## src/rtl/serial_frame_tx.sv

```systemverilog
// serial_frame_tx: parallel-in / serial-out frame transmitter.
// Frame = start(0), DATA_W data bits MSB first, even parity, stop(1),
// each bit held CLKS_PER_BIT clocks. Keeps a two-digit BCD count of
// completed frames for the HEX displays.
module serial_frame_tx #(
  parameter int DATA_W       = 10,
  parameter int CLKS_PER_BIT = 5000
) (
  input  logic              CLOCK_50,
  input  logic              reset,
  input  logic              start,
  input  logic [DATA_W-1:0] data_in,
  output logic              serial_out,
  output logic              busy,
  output logic              done,
  output logic [3:0]        bit_index,
  output logic [3:0]        frames_lo,
  output logic [3:0]        frames_hi
);

  localparam int TW = (CLKS_PER_BIT > 1) ? $clog2(CLKS_PER_BIT) : 1;
  localparam logic [TW-1:0] LAST    = TW'(CLKS_PER_BIT - 1);
  localparam logic [3:0]    TOP_IDX = 4'(DATA_W - 1);

  localparam logic [2:0] IDLE   = 3'd0;
  localparam logic [2:0] START  = 3'd1;
  localparam logic [2:0] DATA   = 3'd2;
  localparam logic [2:0] PARITY = 3'd3;
  localparam logic [2:0] STOP   = 3'd4;

  logic [2:0]        state;
  logic [TW-1:0]     timer;
  logic [DATA_W-1:0] sh;
  logic [DATA_W-1:0] sh_nxt;
  logic              parity_bit;
  logic              bit_end;

  assign bit_end = (timer == LAST);
  assign sh_nxt  = sh << 1;

  // busy and done are decodes of registered state only, so start never
  // reaches them (or serial_out) combinationally.
  assign busy = (state != IDLE);
  assign done = (state == STOP) && bit_end;

  // Bit timer: free-runs 0..CLKS_PER_BIT-1 while a frame is active.
  always_ff @(posedge CLOCK_50 or posedge reset) begin
    if (reset)              timer <= '0;
    else if (state == IDLE) timer <= '0;
    else if (bit_end)       timer <= '0;
    else                    timer <= timer + 1'b1;
  end

  // Frame sequencer: serial_out is registered one state ahead so the line
  // changes exactly on bit boundaries.
  always_ff @(posedge CLOCK_50 or posedge reset) begin
    if (reset) begin
      state      <= IDLE;
      sh         <= '0;
      parity_bit <= 1'b0;
      serial_out <= 1'b1;
      bit_index  <= 4'd0;
    end else begin
      case (state)
        IDLE: begin
          serial_out <= 1'b1;
          bit_index  <= 4'd0;
          if (start) begin
            sh         <= data_in;
            parity_bit <= ^data_in;
            serial_out <= 1'b0;
            state      <= START;
          end
        end
        START: if (bit_end) begin
          state      <= DATA;
          bit_index  <= TOP_IDX;
          serial_out <= sh[DATA_W-1];
        end
        DATA: if (bit_end) begin
          sh <= sh_nxt;
          if (bit_index == 4'd0) begin
            state      <= PARITY;
            serial_out <= parity_bit;
          end else begin
            bit_index  <= bit_index - 1'b1;
            serial_out <= sh_nxt[DATA_W-1];
          end
        end
        PARITY: if (bit_end) begin
          state      <= STOP;
          serial_out <= 1'b1;
        end
        STOP: if (bit_end) begin
          state      <= IDLE;
          serial_out <= 1'b1;
        end
        default: begin
          state      <= IDLE;
          serial_out <= 1'b1;
          bit_index  <= 4'd0;
        end
      endcase
    end
  end

  // Two-digit BCD count of completed frames, wrapping 99 -> 00.
  always_ff @(posedge CLOCK_50 or posedge reset) begin
    if (reset) begin
      frames_lo <= 4'd0;
      frames_hi <= 4'd0;
    end else if (done) begin
      if (frames_lo == 4'd9) begin
        frames_lo <= 4'd0;
        frames_hi <= (frames_hi == 4'd9) ? 4'd0 : frames_hi + 1'b1;
      end else begin
        frames_lo <= frames_lo + 1'b1;
      end
    end
  end

endmodule

```

## config.mk

```make
export PLATFORM = ihp-sg13g2
export DESIGN_NAME = serial_frame_tx
export DESIGN_NICKNAME = d
export VERILOG_FILES = /design/src/rtl/serial_frame_tx.sv
export SDC_FILE = /design/constraint.sdc
export NUM_CORES = 1
export LEC_CHECK = 0
export BUFFER_PORTS_ARGS = -buffer_cell sg13g2_buf_1
export CAP_MARGIN = 30
export CORE_ASPECT_RATIO = 1.1
export CORE_MARGIN = 20
export CORE_UTILIZATION = 58
export DETAILED_ROUTE_END_ITERATION = 10
export HOLD_SLACK_MARGIN = 0.15
export PLACE_DENSITY = 0.92
export RECOVER_POWER = 50
export SLEW_MARGIN = 25
export SYNTH_ARGS = -nofsm -noshare
export SYNTH_HDL_FRONTEND = slang
export SYNTH_SLANG_ARGS = --single-unit
```

## constraint.sdc

```tcl
create_clock -name CLOCK_50 -period 1.3 [get_ports CLOCK_50]
set_input_delay 0.13 -clock CLOCK_50 [delete_from_list [all_inputs] [get_ports CLOCK_50]]
set_output_delay 0.13 -clock CLOCK_50 [all_outputs]
set_load 0.005 [all_outputs]
```

==> After elaboration in Yosys (flattened, before gate mapping) <==
Cells that the tools add are included.
{ "word_totals": {"output_inout_bits": 15, "latchBits": 0, "elab_cells": 65, "ram_bits": 0, "inputBits": 13, "mem_count": 0, "rom_bits": 0, "ff_bits": 40} }
{ "classes": {"eq_ne": 15, "n_addsub": 4, "div_mod_pow": 0, "n_reduce_logical": 13, "bitwise_logic": 1, "n_lt_le_gt_ge": 0, "n_mux": 24, "n_shift": 0, "n_mul": 0} }
{ "ops": {"columns": ["cell", "count"], "rows": [
  ["13-bit 2-to-1 mux", 2],
  ["10-bit 2-to-1 mux", 2],
  ["4-bit 2-to-1 mux", 5],
  ["10-bit one-hot mux with 2 select lines", 1],
  ["3-bit 2-to-1 mux", 6],
  ["3-bit one-hot mux with 5 select lines", 1],
  ["2-bit != test, second input constant", 7],
  ["13-bit by 1-bit adder with 13-bit output, second input constant", 1],
  ["13-bit equality test, second input constant", 1],
  ["4-bit one-hot mux with 3 select lines", 1],
  ["10-bit parity", 1],
  ["4-bit by 1-bit adder with 4-bit output, second input constant", 2],
  ["4-bit equality test, second input constant", 2],
  ["3-bit by 2-bit equality test with 1-bit output, second input constant", 2],
  ["3-bit AND reduction", 2],
  ["6-bit AND reduction", 1],
  ["1-bit 2-to-1 mux", 5],
  ["4-bit logical NOT", 1],
  ["1-bit one-hot mux with 4 select lines", 1],
  ["2-bit AND reduction", 2],
  ["4-bit AND reduction", 1],
  ["4-bit by 1-bit subtractor with 4-bit output, second input constant", 1],
  ["3-bit by 1-bit equality test with 1-bit output, second input constant", 1],
  ["3-bit equality test, second input constant", 1],
  ["7 further kinds", 7]
]} }

==> Longest topological paths before layout <==
Gate-level depths: netlist (run 1).
{ "depth": {"ltp_word": 4, "mapped_depth": 7, "ltp_nobuf": 5} }

==> Least setup slack after synthesis (run 1) <==
No wires, ideal clock.
{ "synth_timing": {"path_type": "flip-flop to flip-flop", "startpoint": "reg timer[0]", "endpoint": "reg sh[1]", "setup_ns": 0.122, "path_buffers": 1, "synth_period_minus_slack_ns": 1.227, "t_required_ns": 1.178, "stages_incl_launch_ff": 7, "t_arrival_ns": 1.105, "path_slack_ns": 0.073, "path_cell_list": "dfrbpq_1 > nand3_1 > nor4_2 > nand2_2 > o21ai_1 > buf_8 > mux2_1"} }
{ "synth_via": {"elab_chain_cells": 3} }
{ "synth_lines": {"columns": ["item", "line_no", "text"], "rows": [
  ["start: declaration", "32", "logic [TW-1:0] timer;"],
  ["start signal: assignment", "51", "else timer <= timer + 1'b1;"],
  ["13-bit equality test", "38", "assign bit_end = (timer == LAST);"],
  ["2-bit != test (no line)", null, null],
  ["3-bit AND reduction (no line)", null, null],
  ["end signal: assignment", "69", "sh <= data_in;"],
  ["end signal: assignment", "81", "sh <= sh_nxt;"],
  ["end: declaration", "33", "logic [DATA_W-1:0] sh;"]
]} }
Every way passes these cells.
A chain may end at the register's enable or synchronous reset.

==> Final worst setup path (run 1) <==
{ "layout_timing": {"startpoint": "reg timer[0]", "endpoint": "reg frames_hi[2]"} }
{ "layout_via": {"elab_chain_cells": 3} }
{ "layout_lines": {"columns": ["item", "line_no", "text"], "rows": [
  ["13-bit equality test", "38", null],
  ["1-bit logical AND", "44", "assign done = (state == STOP) && bit_end;"],
  ["2-bit AND reduction (no line)", null, null],
  ["end signal: assignment", "115", "frames_hi <= (frames_hi == 4'd9) ? 4'd0 : frames_hi + 1'b1;"],
  ["end: declaration", "18", "output logic [3:0] frames_hi"]
]} }
Every way passes these cells.

==> load_flow_metrics.sql, run 1 <==
INSERT INTO impl_metrics (metric_group, metric, value, unit) VALUES
('run_status', 'outcome', 'completed', ''),
('global_routing', 'grt_start_max_net_pins', '9', ''),
('die', 'design.die.area', '14840', 'um2'),
('clocking', 'cts_tree', 'done', ''),
('timing', 'timing.final.hold_violations', '0', ''),
('drt', 'wl_metal2', '3.783', 'mm'),
('die', 'num_io_pins', '28', ''),
('pwr', 'p_switching', '0.2864', 'mW'),
('timing', 'clock-skew-final', '0.006278', 'ns'),
('setup_path', 'startpoint', 'timer[0]', ''),
('placement', 'detailed_place_hpwl', '4.910', 'mm'),
('synth', 'dominantRegCellSynth', 'dfrbpq_1', ''),
('clocking', 'cts_made_buffers', '9', ''),
('die', 'coreArea', '6173', 'um2'),
('synth', 'post_synth_inst_count', '217', ''),
('setup_path', 'worstRegToRegCells', '7', ''),
('finish', 'layoutNonFillerInstCount', '288', ''),
('die', 'floorplan.die.height', '125.8', 'um'),
('hold_path', 'timing.hold.worst_path_depth', '3', ''),
('drt', 'wl_metal3', '2.484', 'mm'),
('global_routing', 'groute.usage.overall', '6.312', '%'),
('placement', 'place_congestion', '0.4579', ''),
('pwr', 'power_frac_comb', '3.5', '%'),
('synth', 'synthesis.yosys.warnings', '1', ''),
('timing', 'fmaxAchievable', '785.5', 'MHz'),
('global_routing', 'grt-ovfl-total', '0', ''),
('synth', 'syn-cell-area', '3881', 'um2'),
('synth', 'post_synth_num_cell_types', '31', ''),
('global_routing', 'wire_length_of_the_first_global_routing_pass', '10.35', 'mm'),
('setup_path', 'critical_path_class', 'reg2reg', ''),
('drt', 'totalWireLength', '6.582', 'mm'),
('setup_path', 'ff2ff_setup_slack', '0.03', 'ns'),
('timing', 'drv_fanout', '0', ''),
('drt', 'drt_first_iter_violations', '134', ''),
('finish', 'finalInstanceArea', '4496', 'um2'),
('pwr', 'pwr_density_cell', '492.2', 'nW/um2'),
('timing', 'finalCritPeriodShare', '97.93', '%'),
('timing', 'finalMaxSlewViolations', '0', ''),
('finish', 'multi_input_combinational_cell_area', '1820', 'um2'),
('setup_path', 'worst_flop_to_flop_path_startpoint', 'timer[0]', ''),
('pwr', 'power.internal', '1.927', 'mW'),
('finish', 'regArea', '1963', 'um2'),
('timing', 'max_slew_margin', '88.33', '%'),
('die', 'dieWidth', '118.0', 'um'),
('pwr', 'clockPowerShare', '22.4', '%'),
('flow_run', 'max_cap_violations', '0', ''),
('drt', 'drc', '0', ''),
('setup_path', 'critPathRequiredTime', '1.40', 'ns'),
('hold_path', 'hold_start', 'start', ''),
('drt', 'viasPerCell', '6.149', ''),
('die', 'fp-row-count', '21', ''),
('drt', 'detailedRoute.firstPassIterationCount', '4', ''),
('synth', 'syn_avg_cell_area', '17.88', 'um2'),
('timing', 'worst_pin_slew', '0.2927', 'ns'),
('placement', 'numPortBuffers', '27', ''),
('timing', 'finalSetupViolations', '0', ''),
('pwr', 'ir_worst_vdd', '0.007223', 'V'),
('placement', 'dp.cells', '267', ''),
('hold_path', 'worst_hold_path_type', 'in2reg', ''),
('finish', 'area_delta_synth_final', '15.85', '%'),
('drt', 'post_detailed_route_wirelength_per_cell', '22.85', 'um'),
('drt', 'detailroute.wirelength.metal4', '315', 'um'),
('placement', 'detailed_place.area', '4233', 'um2'),
('finish', 'drive_gt1_share', '9.375', '%'),
('drt', 'detail-route-antenna-nets', '0', ''),
('synth', 'mappedNetlistNets', '230', ''),
('clocking', 'htree_num_levels', '3', ''),
('drt', 'vias', '1771', ''),
('global_routing', 'grt_antenna_before_repair', '0', ''),
('clocking', 'clock_latency_on_the_worst_skew_pair', '0.22', 'ns'),
('clocking', 'cts_root_buf', 'buf_4', '');
[sequential cells by signal, summed over array words and instances (netlist names)]
register and flops:
state 3, bit_index 4, frames_hi 4, sh 10
timer 13, parity_bit 1, frames_lo 4, serial_out 1
[power by group through the flow]
stage | Sequential (mW) | Clock (mW) | Combinational (mW)
2_1_floorplan | 1.66 | 0 | 0.0477
4_1_cts | 1.64 | 0.511 | 0.0766
3_3_place_gp | 1.66 | 0 | 0.0717
3_5_place_dp | 1.66 | 0 | 0.0745
6_report | 1.64 | 0.496 | 0.0774
5_1_grt | 1.64 | 0.551 | 0.0835
[layout by cell type, fill, tap and decap left out, drive strengths merged]
master	synthesis	final
buf	6	75
dfrbpq	40	40
nor2	22	22
mux2	19	19
xnor2	16	16
o21ai	14	14
nand2	14	14
nand3	13	13
nor3	10	10
inv	10	10
xor2	10	10
nor2b	7	7
a21oi	6	6
nand2b	5	5
and2	5	5
nor4	5	5
a221oi	3	3
nand4	3	3
and4	2	2
a21o	2	2
dlygate4sd3	0	2
and3	1	1
or2	1	1
or4	1	1
or3	1	1
a22oi	1	1
[worst max-delay path by stage]
stage,endpoint,slack (ns),depth (start not counted)
after floorplan,sh[1],0.07,6
after global placement,sh[4],0.06,6
after global routing,sh[7],-0.09,6
final,frames_hi[2],0.03,7
after CTS,sh[7],0.003,6
after detailed placement,frames_hi[3],0.004,6
[critical path, cell delays in order, from the launching register on]
cell and delay [ns]:
dfrbpq_1 0.19, nand3_1 0.15, buf_2 0.12, or4_1 0.23, nor4_2 0.17, buf_2 0.13
nand2_1 0.06, xnor2_1 0.10
[what timing repair did]
action                                  in CTS  in global routing
pin swaps                                    2                  9
resized for setup                            3                  8
endpoints found under the hold margin        1                  0
setup buffers                                5                  7
hold buffers                                 2                  0
endpoints found under the setup margin       2                 21
[logic make-up after synthesis]
group / after synthesis / share of synthesized area (%)
AO/OA/AOI/OAI: 26 / 6.731
AND/OR/NAND/NOR: 90 / 21.18
XOR/XNOR: 26 / 9.724
multiplexers: 19 / 8.883
buffers and inverters: 16 / 2.992
flip-flops: 40 / 50.49
[metal layers]
metal	track usage, %	part of all wire (%)
Metal4	0	4.8
Metal2	18.24	57
Metal3	8.341	38
Metal5	0	0
[through the flow]
stage / TNS (ns) / power, mW / utilization, % / setup WS, ns / hold WS [ns]
floorplan: 0 / 1.705 / - / 0.07297 / 0.2288
global placement: 0 / 1.730 / 68.58 / 0.05505 / 0.2756
detailed placement: 0 / 1.733 / 68.58 / 0.004213 / 0.2830
CTS: 0 / 2.227 / 71.93 / 0.003339 / 0.1924
global route: -0.8959 / 2.273 / 72.84 / -0.08654 / 0.2093
finish: 0 / 2.213 / 72.84 / 0.02692 / 0.2022
[area by class of cell]
type,instances,share of cell area (%)
inverters,10,1.211
repair buffers,68,11.74
clock buffers,9,2.906
multi-input cells,161,40.48
flip-flops and latches,40,43.66
Note: power is estimated with default switching activity, not from simulation.
==> inputs of run 2 (changes only) <==
==> constraint.sdc (replaced) <==
create_clock -name CLOCK_50 -period 1.3 [get_ports CLOCK_50]
set_input_delay 0.065 -clock CLOCK_50 [delete_from_list [all_inputs] [get_ports CLOCK_50]]
set_output_delay 0.065 -clock CLOCK_50 [all_outputs]
set_load 0.005 [all_outputs]
==> run 2 against run 1 <==
Effect of this change:
- critical path depth grew 1
- the flow now finishes with violations (setup timing)
- non-clock buffer count rose by 2
- largest cell class unchanged
- register-to-register slack got worse by 0.05 ns
- clock skew decreased by 0.0025 ns
- first-iteration DRC count grew 21%
==> load_flow_metrics.sql, run 2 (same netlist as run 1, synthesis figures left out) <==
INSERT INTO impl_metrics (metric_group, metric, value, unit) VALUES
('run_status', 'outcome', 'complete, but fails checks', ''),
('run_status', 'failed_checks', 'setup timing', ''),
('timing', 'rsz0062_at_grt', 'yes', ''),
('setup_path', 'worst_path_max_delay_cell', 'or4_1', ''),
('timing', 'fmaxAchievable', '756.9', 'MHz'),
('finish', 'area_delta_synth_final', '17.72', '%'),
('placement', 'numPortBuffers', '27', ''),
('clocking', 'clkSinkCount', '40', ''),
('global_routing', 'wire_length_of_the_first_global_routing_pass', '10.80', 'mm'),
('die', 'initial_core_util', '62.87', '%'),
('setup_path', 'critical_path.max_fanout', '7', ''),
('finish', 'drive_gt1_share', '7.586', '%'),
('timing', 'hold_ws', '0.1699', 'ns'),
('global_routing', 'grt-ovfl-total', '0', ''),
('timing', 'setup_total_negative_slack', '-0.02112', 'ns'),
('die', 'floorplan.die.height', '125.8', 'um'),
('die', 'num_tap_cells', '0', ''),
('hold_path', 'hold_start', 'data_in[9]', ''),
('timing', 'setup_ws', '-0.02112', 'ns'),
('setup_path', 'startpoint_type', 'flip-flop', ''),
('placement', 'pre_cts_ws', '0.01410', 'ns'),
('timing', 'final_critical_delay_including_setup_and_external_delays', '1.321', 'ns'),
('placement', 'place_congestion', '0.4570', ''),
('finish', 'layoutNonFillerInstCount', '290', ''),
('finish', 'flip_flop_count_of_the_largest_register_all_copies_and_words_added', '13', ''),
('timing', 'drv_fanout', '0', ''),
('timing', 'finalMaxSlewViolations', '0', ''),
('clocking', 'clock_latency_on_the_worst_skew_pair', '0.22', 'ns'),
('pwr', 'fin_total_pwr', '2.236', 'mW'),
('global_routing', 'groute.usage.overall', '6.698', '%'),
('clocking', 'clock_path_buffers', '2', ''),
('global_routing', 'grt_start_max_net_pins', '9', ''),
('die', 'coreArea', '6173', 'um2'),
('finish', 'largest_registers', 'timer x13, sh x10', ''),
('drt', 'vias', '1880', ''),
('setup_path', 'kind_of_end_point_of_the_critical_path', 'flip-flop', ''),
('finish', 'fillCellCount', '237', ''),
('pwr', 'ir_worst_vdd', '0.003584', 'V'),
('die', 'fp-row-count', '21', ''),
('drt', 'wl_metal3', '2.581', 'mm'),
('drt', 'wl_metal2', '4.073', 'mm'),
('drt', 'drt_first_iter_violations', '162', ''),
('pwr', 'static_leakage', '134.4', 'nW'),
('drt', 'detailroute.wirelength.metal4', '598', 'um'),
('timing', 'finalCritPeriodShare', '101.6', '%'),
('finish', 'most_used_cells_in_the_layout_excluding_fill_and_tap_cells', '59 x buf_1, 40 x dfrbpq_1, 20 x nor2_1', ''),
('placement', 'dp.cells', '262', ''),
('drt', 'detailedRoute.firstPassIterationCount', '4', ''),
('timing', 'worst_pin_slew', '0.2369', 'ns'),
('global_routing', 'grt_antenna_before_repair', '0', ''),
('timing', 'max_slew_margin', '90.55', '%'),
('drt', 'detail-route-antenna-nets', '0', ''),
('die', 'design.die.area', '14840', 'um2'),
('finish', 'nets_finish', '305', ''),
('clocking', 'htree_num_levels', '3', ''),
('placement', 'detailed_place_hpwl', '4.828', 'mm'),
('pwr', 'pwr_density_cell', '489.4', 'nW/um2'),
('die', 'num_io_pins', '28', ''),
('drt', 'totalWireLength', '7.254', 'mm'),
('drt', 'post_detailed_route_wirelength_per_cell', '25.01', 'um'),
('setup_path', 'startpoint', 'timer[2]', ''),
('setup_path', 'critPathRequiredTime', '1.39', 'ns'),
('global_routing', 'via_count_of_the_first_global_routing_pass', '1729', ''),
('setup_path', 'crit_path_max_incr_delay', '0.24', 'ns'),
('finish', 'multi_input_combinational_cell_area', '1827', 'um2'),
('setup_path', 'timing.critical_path.mode_cell', 'buf_1', ''),
('die', 'dieWidth', '118.0', 'um'),
('finish', 'regArea', '1960', 'um2'),
('setup_path', 'worst_flop_to_flop_path_startpoint', 'timer[2]', ''),
('finish', 'layout.core_utilization', '74.02', '%'),
('setup_path', 'crit_chain', 'nand3_1 -> buf_1 -> or4_1 -> nor2_2 -> buf_1 -> buf_1 -> a21oi_1 -> a21oi_1', ''),
('flow_run', 'max_cap_violations', '0', ''),
('setup_path', 'cp.arrival', '1.41', 'ns'),
('clocking', 'cts_tree', 'done', ''),
('timing', 'clock-skew-final', '0.003798', 'ns'),
('clocking', 'cts_root_buf', 'buf_4', ''),
('finish', 'top_register', 'timer', ''),
('clocking', 'cts_made_buffers', '9', ''),
('hold_path', 'worst_hold_path_type', 'in2reg', ''),
('finish', 'antenna_cells', '0', ''),
('clocking', 'cts.reportedPaths.clkPinSlew', '0.04', 'ns'),
('placement', 'detailed_place.area', '4209', 'um2'),
('drt', 'drc', '0', ''),
('finish', 'finalInstanceArea', '4569', 'um2'),
('finish', 'layout_commonest_cell', 'buf_1', ''),
('timing', 'timing.final.hold_violations', '0', ''),
('setup_path', 'critical_path_class', 'reg2reg', ''),
('drt', 'viasPerCell', '6.483', ''),
('timing', 'finalSetupViolations', '1', '');
## run 2: cell count changes in the layout (fill, tap and decap cells not counted), sizes merged
| cell | change |
|---|---|
| buf | -4 |
| dlygate4sd3 | +6 |
## run 2: final cells by class
type	instances	area share, %
sequential	40	42.89
multi-input combinational	161	39.99
timing repair buffer	70	13.07
clock buffer	9	2.859
inverter	10	1.191
## run 2: power by group
group,switching (mW),internal (mW)
Clock,0.253,0.253
Combinational,0.0467,0.0440
Sequential,0.00226,1.64
## run 2: worst paths after layout
check	endpoint	slack, ns	cells past startpoint
max in group asynchronous	frames_lo[1]	0.28	5
min	sh[9]	0.17	3
min in group asynchronous	sh[0]	0.49	3
max	bit_index[1]	-0.02	8
max reg2reg	bit_index[1]	-0.02	8
min reg2reg	frames_hi[0]	0.29	1
## run 2: repair_timing
action | CTS | global route
gates resized for setup | 1 | 7
endpoints found under the setup margin | 2 | 12
endpoints found under the hold margin | 10 | 0
setup buffers | 0 | 11
hold buffers | 8 | 0
pin swaps | 1 | 5
## run 2: per-layer routing
metal	share of wire, %	vias up	global-route usage [%]
Metal1	-	929	-
Metal2	56	832	19.75
Metal3	36	119	8.438
Metal4	8.2	0	0.1608
Metal5	0	-	0
## run 2: critical path, delay by kind of cell, from the launching register on
family	cells	cell delay [ns]
DFF	1	0.21
AOI/OAI and AO/OA	2	0.17
and+or+nand+nor	3	0.51
buffers and inverters	3	0.29
==> inputs of run 3 (changes only) <==
Settings changed: SKIP_CTS_REPAIR_TIMING set to 1.
==> run 3 against run 2 <==
Effect of this change:
- the flow now finishes without violations
- sequential share of layout area rose by 0.48 points
- critical path depth fell by 1
- design area fell by 1.1%
- fmax rose by 2.9%
- final cell count fell by 1.0%
- clock power barely moved
- critical endpoint is now sh[4]
==> load_flow_metrics.sql, run 3 (same netlist as run 1, synthesis figures left out) <==
INSERT INTO impl_metrics (metric_group, metric, value, unit) VALUES
('die', 'num_tap_cells', '0', ''),
('placement', 'place_congestion', '0.4570', ''),
('pwr', 'ir_worst_vdd', '0.003132', 'V'),
('global_routing', 'wire_length_of_the_first_global_routing_pass', '9.849', 'mm'),
('flow_run', 'max_cap_violations', '0', ''),
('die', 'initial_core_util', '62.87', '%'),
('finish', 'antenna_cells', '0', ''),
('placement', 'numPortBuffers', '27', ''),
('timing', 'finalSetupViolations', '0', ''),
('setup_path', 'kind_of_end_point_of_the_critical_path', 'flip-flop', ''),
('setup_path', 'critical_path.max_fanout', '6', ''),
('die', 'design.die.area', '14840', 'um2'),
('timing', 'fmaxAchievable', '778.8', 'MHz'),
('setup_path', 'worstReg2RegEnd', 'sh[4]', ''),
('timing', 'setup_ws', '0.01602', 'ns'),
('finish', 'layoutNonFillerInstCount', '287', ''),
('global_routing', 'grt_antenna_before_repair', '0', ''),
('finish', 'area_delta_synth_final', '16.41', '%'),
('drt', 'vias', '1829', ''),
('timing', 'worst_pin_slew', '0.3092', 'ns'),
('clocking', 'cts_root_buf', 'buf_4', ''),
('drt', 'detailedRoute.firstPassIterationCount', '4', ''),
('setup_path', 'crit_path_depth', '7', ''),
('die', 'fp-row-count', '21', ''),
('clocking', 'cts_tree', 'done', ''),
('placement', 'dp.cells', '262', ''),
('drt', 'viasPerCell', '6.373', ''),
('run_status', 'outcome', 'completed', ''),
('finish', 'most_used_cells_in_the_layout_excluding_fill_and_tap_cells', '58 x buf_1, 40 x dfrbpq_1, 20 x nor2_1', ''),
('setup_path', 'critical-path-top-delay-family', 'simple AND/OR/NAND/NOR gates', ''),
('drt', 'drc', '0', ''),
('drt', 'totalWireLength', '6.687', 'mm'),
('global_routing', 'grt_start_max_net_pins', '9', ''),
('setup_path', 'worstRegToRegCells', '7', ''),
('drt', 'detail-route-antenna-nets', '0', ''),
('pwr', 'pwr_density_cell', '493.6', 'nW/um2'),
('setup_path', 'cp.arrival', '1.39', 'ns'),
('setup_path', 'crit_buf_inv', '2', ''),
('timing', 'clock-skew-final', '0.004077', 'ns'),
('clocking', 'clock_latency_on_the_worst_skew_pair', '0.23', 'ns'),
('pwr', 'static_leakage', '134.9', 'nW'),
('setup_path', 'worst_flop_to_flop_path_startpoint', 'timer[10]', ''),
('die', 'floorplan.die.height', '125.8', 'um'),
('timing', 'finalMaxSlewViolations', '0', ''),
('finish', 'layout_commonest_cell', 'buf_1', ''),
('setup_path', 'startpoint_type', 'flip-flop', ''),
('pwr', 'fin_total_pwr', '2.230', 'mW'),
('finish', 'fillCellCount', '247', ''),
('setup_path', 'ff2ff_setup_slack', '0.02', 'ns'),
('setup_path', 'crit_chain', 'nand2b_2 -> nor4_2 -> nand2_2 -> o21ai_1 -> buf_4 -> buf_2 -> mux2_1', ''),
('die', 'coreArea', '6173', 'um2'),
('clocking', 'cts.reportedPaths.clkPinSlew', '0.04', 'ns'),
('global_routing', 'grt-ovfl-total', '0', ''),
('timing', 'finalCritPeriodShare', '98.77', '%'),
('timing', 'max_slew_margin', '87.67', '%'),
('clocking', 'clock_path_buffers', '2', ''),
('finish', 'largest_registers', 'timer x13, sh x10', ''),
('finish', 'nets_finish', '302', ''),
('clocking', 'htree_num_levels', '3', ''),
('setup_path', 'critical_path_class', 'reg2reg', ''),
('placement', 'detailed_place_hpwl', '4.828', 'mm'),
('clocking', 'cts_made_buffers', '9', ''),
('clocking', 'clkSinkCount', '40', ''),
('global_routing', 'via_count_of_the_first_global_routing_pass', '1651', ''),
('setup_path', 'worst_path_max_delay_cell', 'dfrbpq_1', ''),
('timing', 'drv_fanout', '0', ''),
('drt', 'post_detailed_route_wirelength_per_cell', '23.30', 'um'),
('finish', 'flip_flop_count_of_the_largest_register_all_copies_and_words_added', '13', ''),
('drt', 'drt_first_iter_violations', '82', ''),
('die', 'num_io_pins', '28', ''),
('finish', 'finalInstanceArea', '4518', 'um2'),
('placement', 'pre_cts_ws', '0.01410', 'ns'),
('setup_path', 'startpoint', 'timer[10]', ''),
('die', 'dieWidth', '118.0', 'um'),
('setup_path', 'crit_path_max_incr_delay', '0.21', 'ns'),
('finish', 'layout.core_utilization', '73.19', '%'),
('setup_path', 'critPathRequiredTime', '1.41', 'ns'),
('hold_path', 'worst_hold_path_type', 'in2reg', ''),
('timing', 'timing.final.hold_violations', '0', ''),
('placement', 'detailed_place.area', '4209', 'um2'),
('finish', 'top_register', 'timer', ''),
('global_routing', 'groute.usage.overall', '6.049', '%'),
('setup_path', 'cp_capture_point', 'sh[4]', ''),
('finish', 'drive_gt1_share', '6.969', '%'),
('timing', 'final_critical_delay_including_setup_and_external_delays', '1.284', 'ns');
## run 3: report_power, final
group          internal (mW)  switching (mW)  total [mW]
clock network          0.253           0.254       0.508
registers               1.64         0.00213        1.64
logic                 0.0408          0.0424      0.0832
total                   1.93           0.299        2.23
## run 3: metrics by stage
step	hold slack (ns)	TNS [ns]
2_1_floorplan	0.1638	0
3_3_place_gp	0.2721	0
3_5_place_dp	0.2733	0
4_1_cts	0.03468	-0.02680
5_1_grt	0.1564	-0.5272
6_report	0.1525	0
## run 3: worst register-to-register path: stages (launching register included)
cell      delay (ns)
dfrbpq_1        0.21
nand2b_2        0.13
nor4_2          0.17
nand2_2         0.11
o21ai_1         0.13
buf_4           0.14
buf_2           0.11
mux2_1          0.17
## run 3: area by class of cell
type / count / area (um2) / share of cell area (%)
clock buffers: 9 / 130.6 / 2.892
inverters: 10 / 54.43 / 1.205
multi-input cells: 161 / 1816 / 40.20
flip-flops and latches: 40 / 1960 / 43.37
repair buffers: 67 / 557.0 / 12.33
## run 3: layer usage
layer / global-route usage (%) / up-vias / wire, um
Metal4: 0 / 2 / 373
Metal3: 8.053 / 91 / 2471
Metal5: 0 / - / 3
Metal1: - / 924 / -
Metal2: 17.40 / 812 / 3839
## run 3: worst min-delay path by stage
stage	startpoint	to	slack [ns]	cells after the start
6_report	data_in[1]	sh[1]	0.15	4
5_1_grt	data_in[1]	sh[1]	0.16	4
4_1_cts	data_in[0]	sh[0]	0.03	3
3_5_place_dp	data_in[0]	sh[0]	0.27	3
3_3_place_gp	data_in[0]	sh[0]	0.27	3
2_1_floorplan	data_in[0]	sh[0]	0.16	2
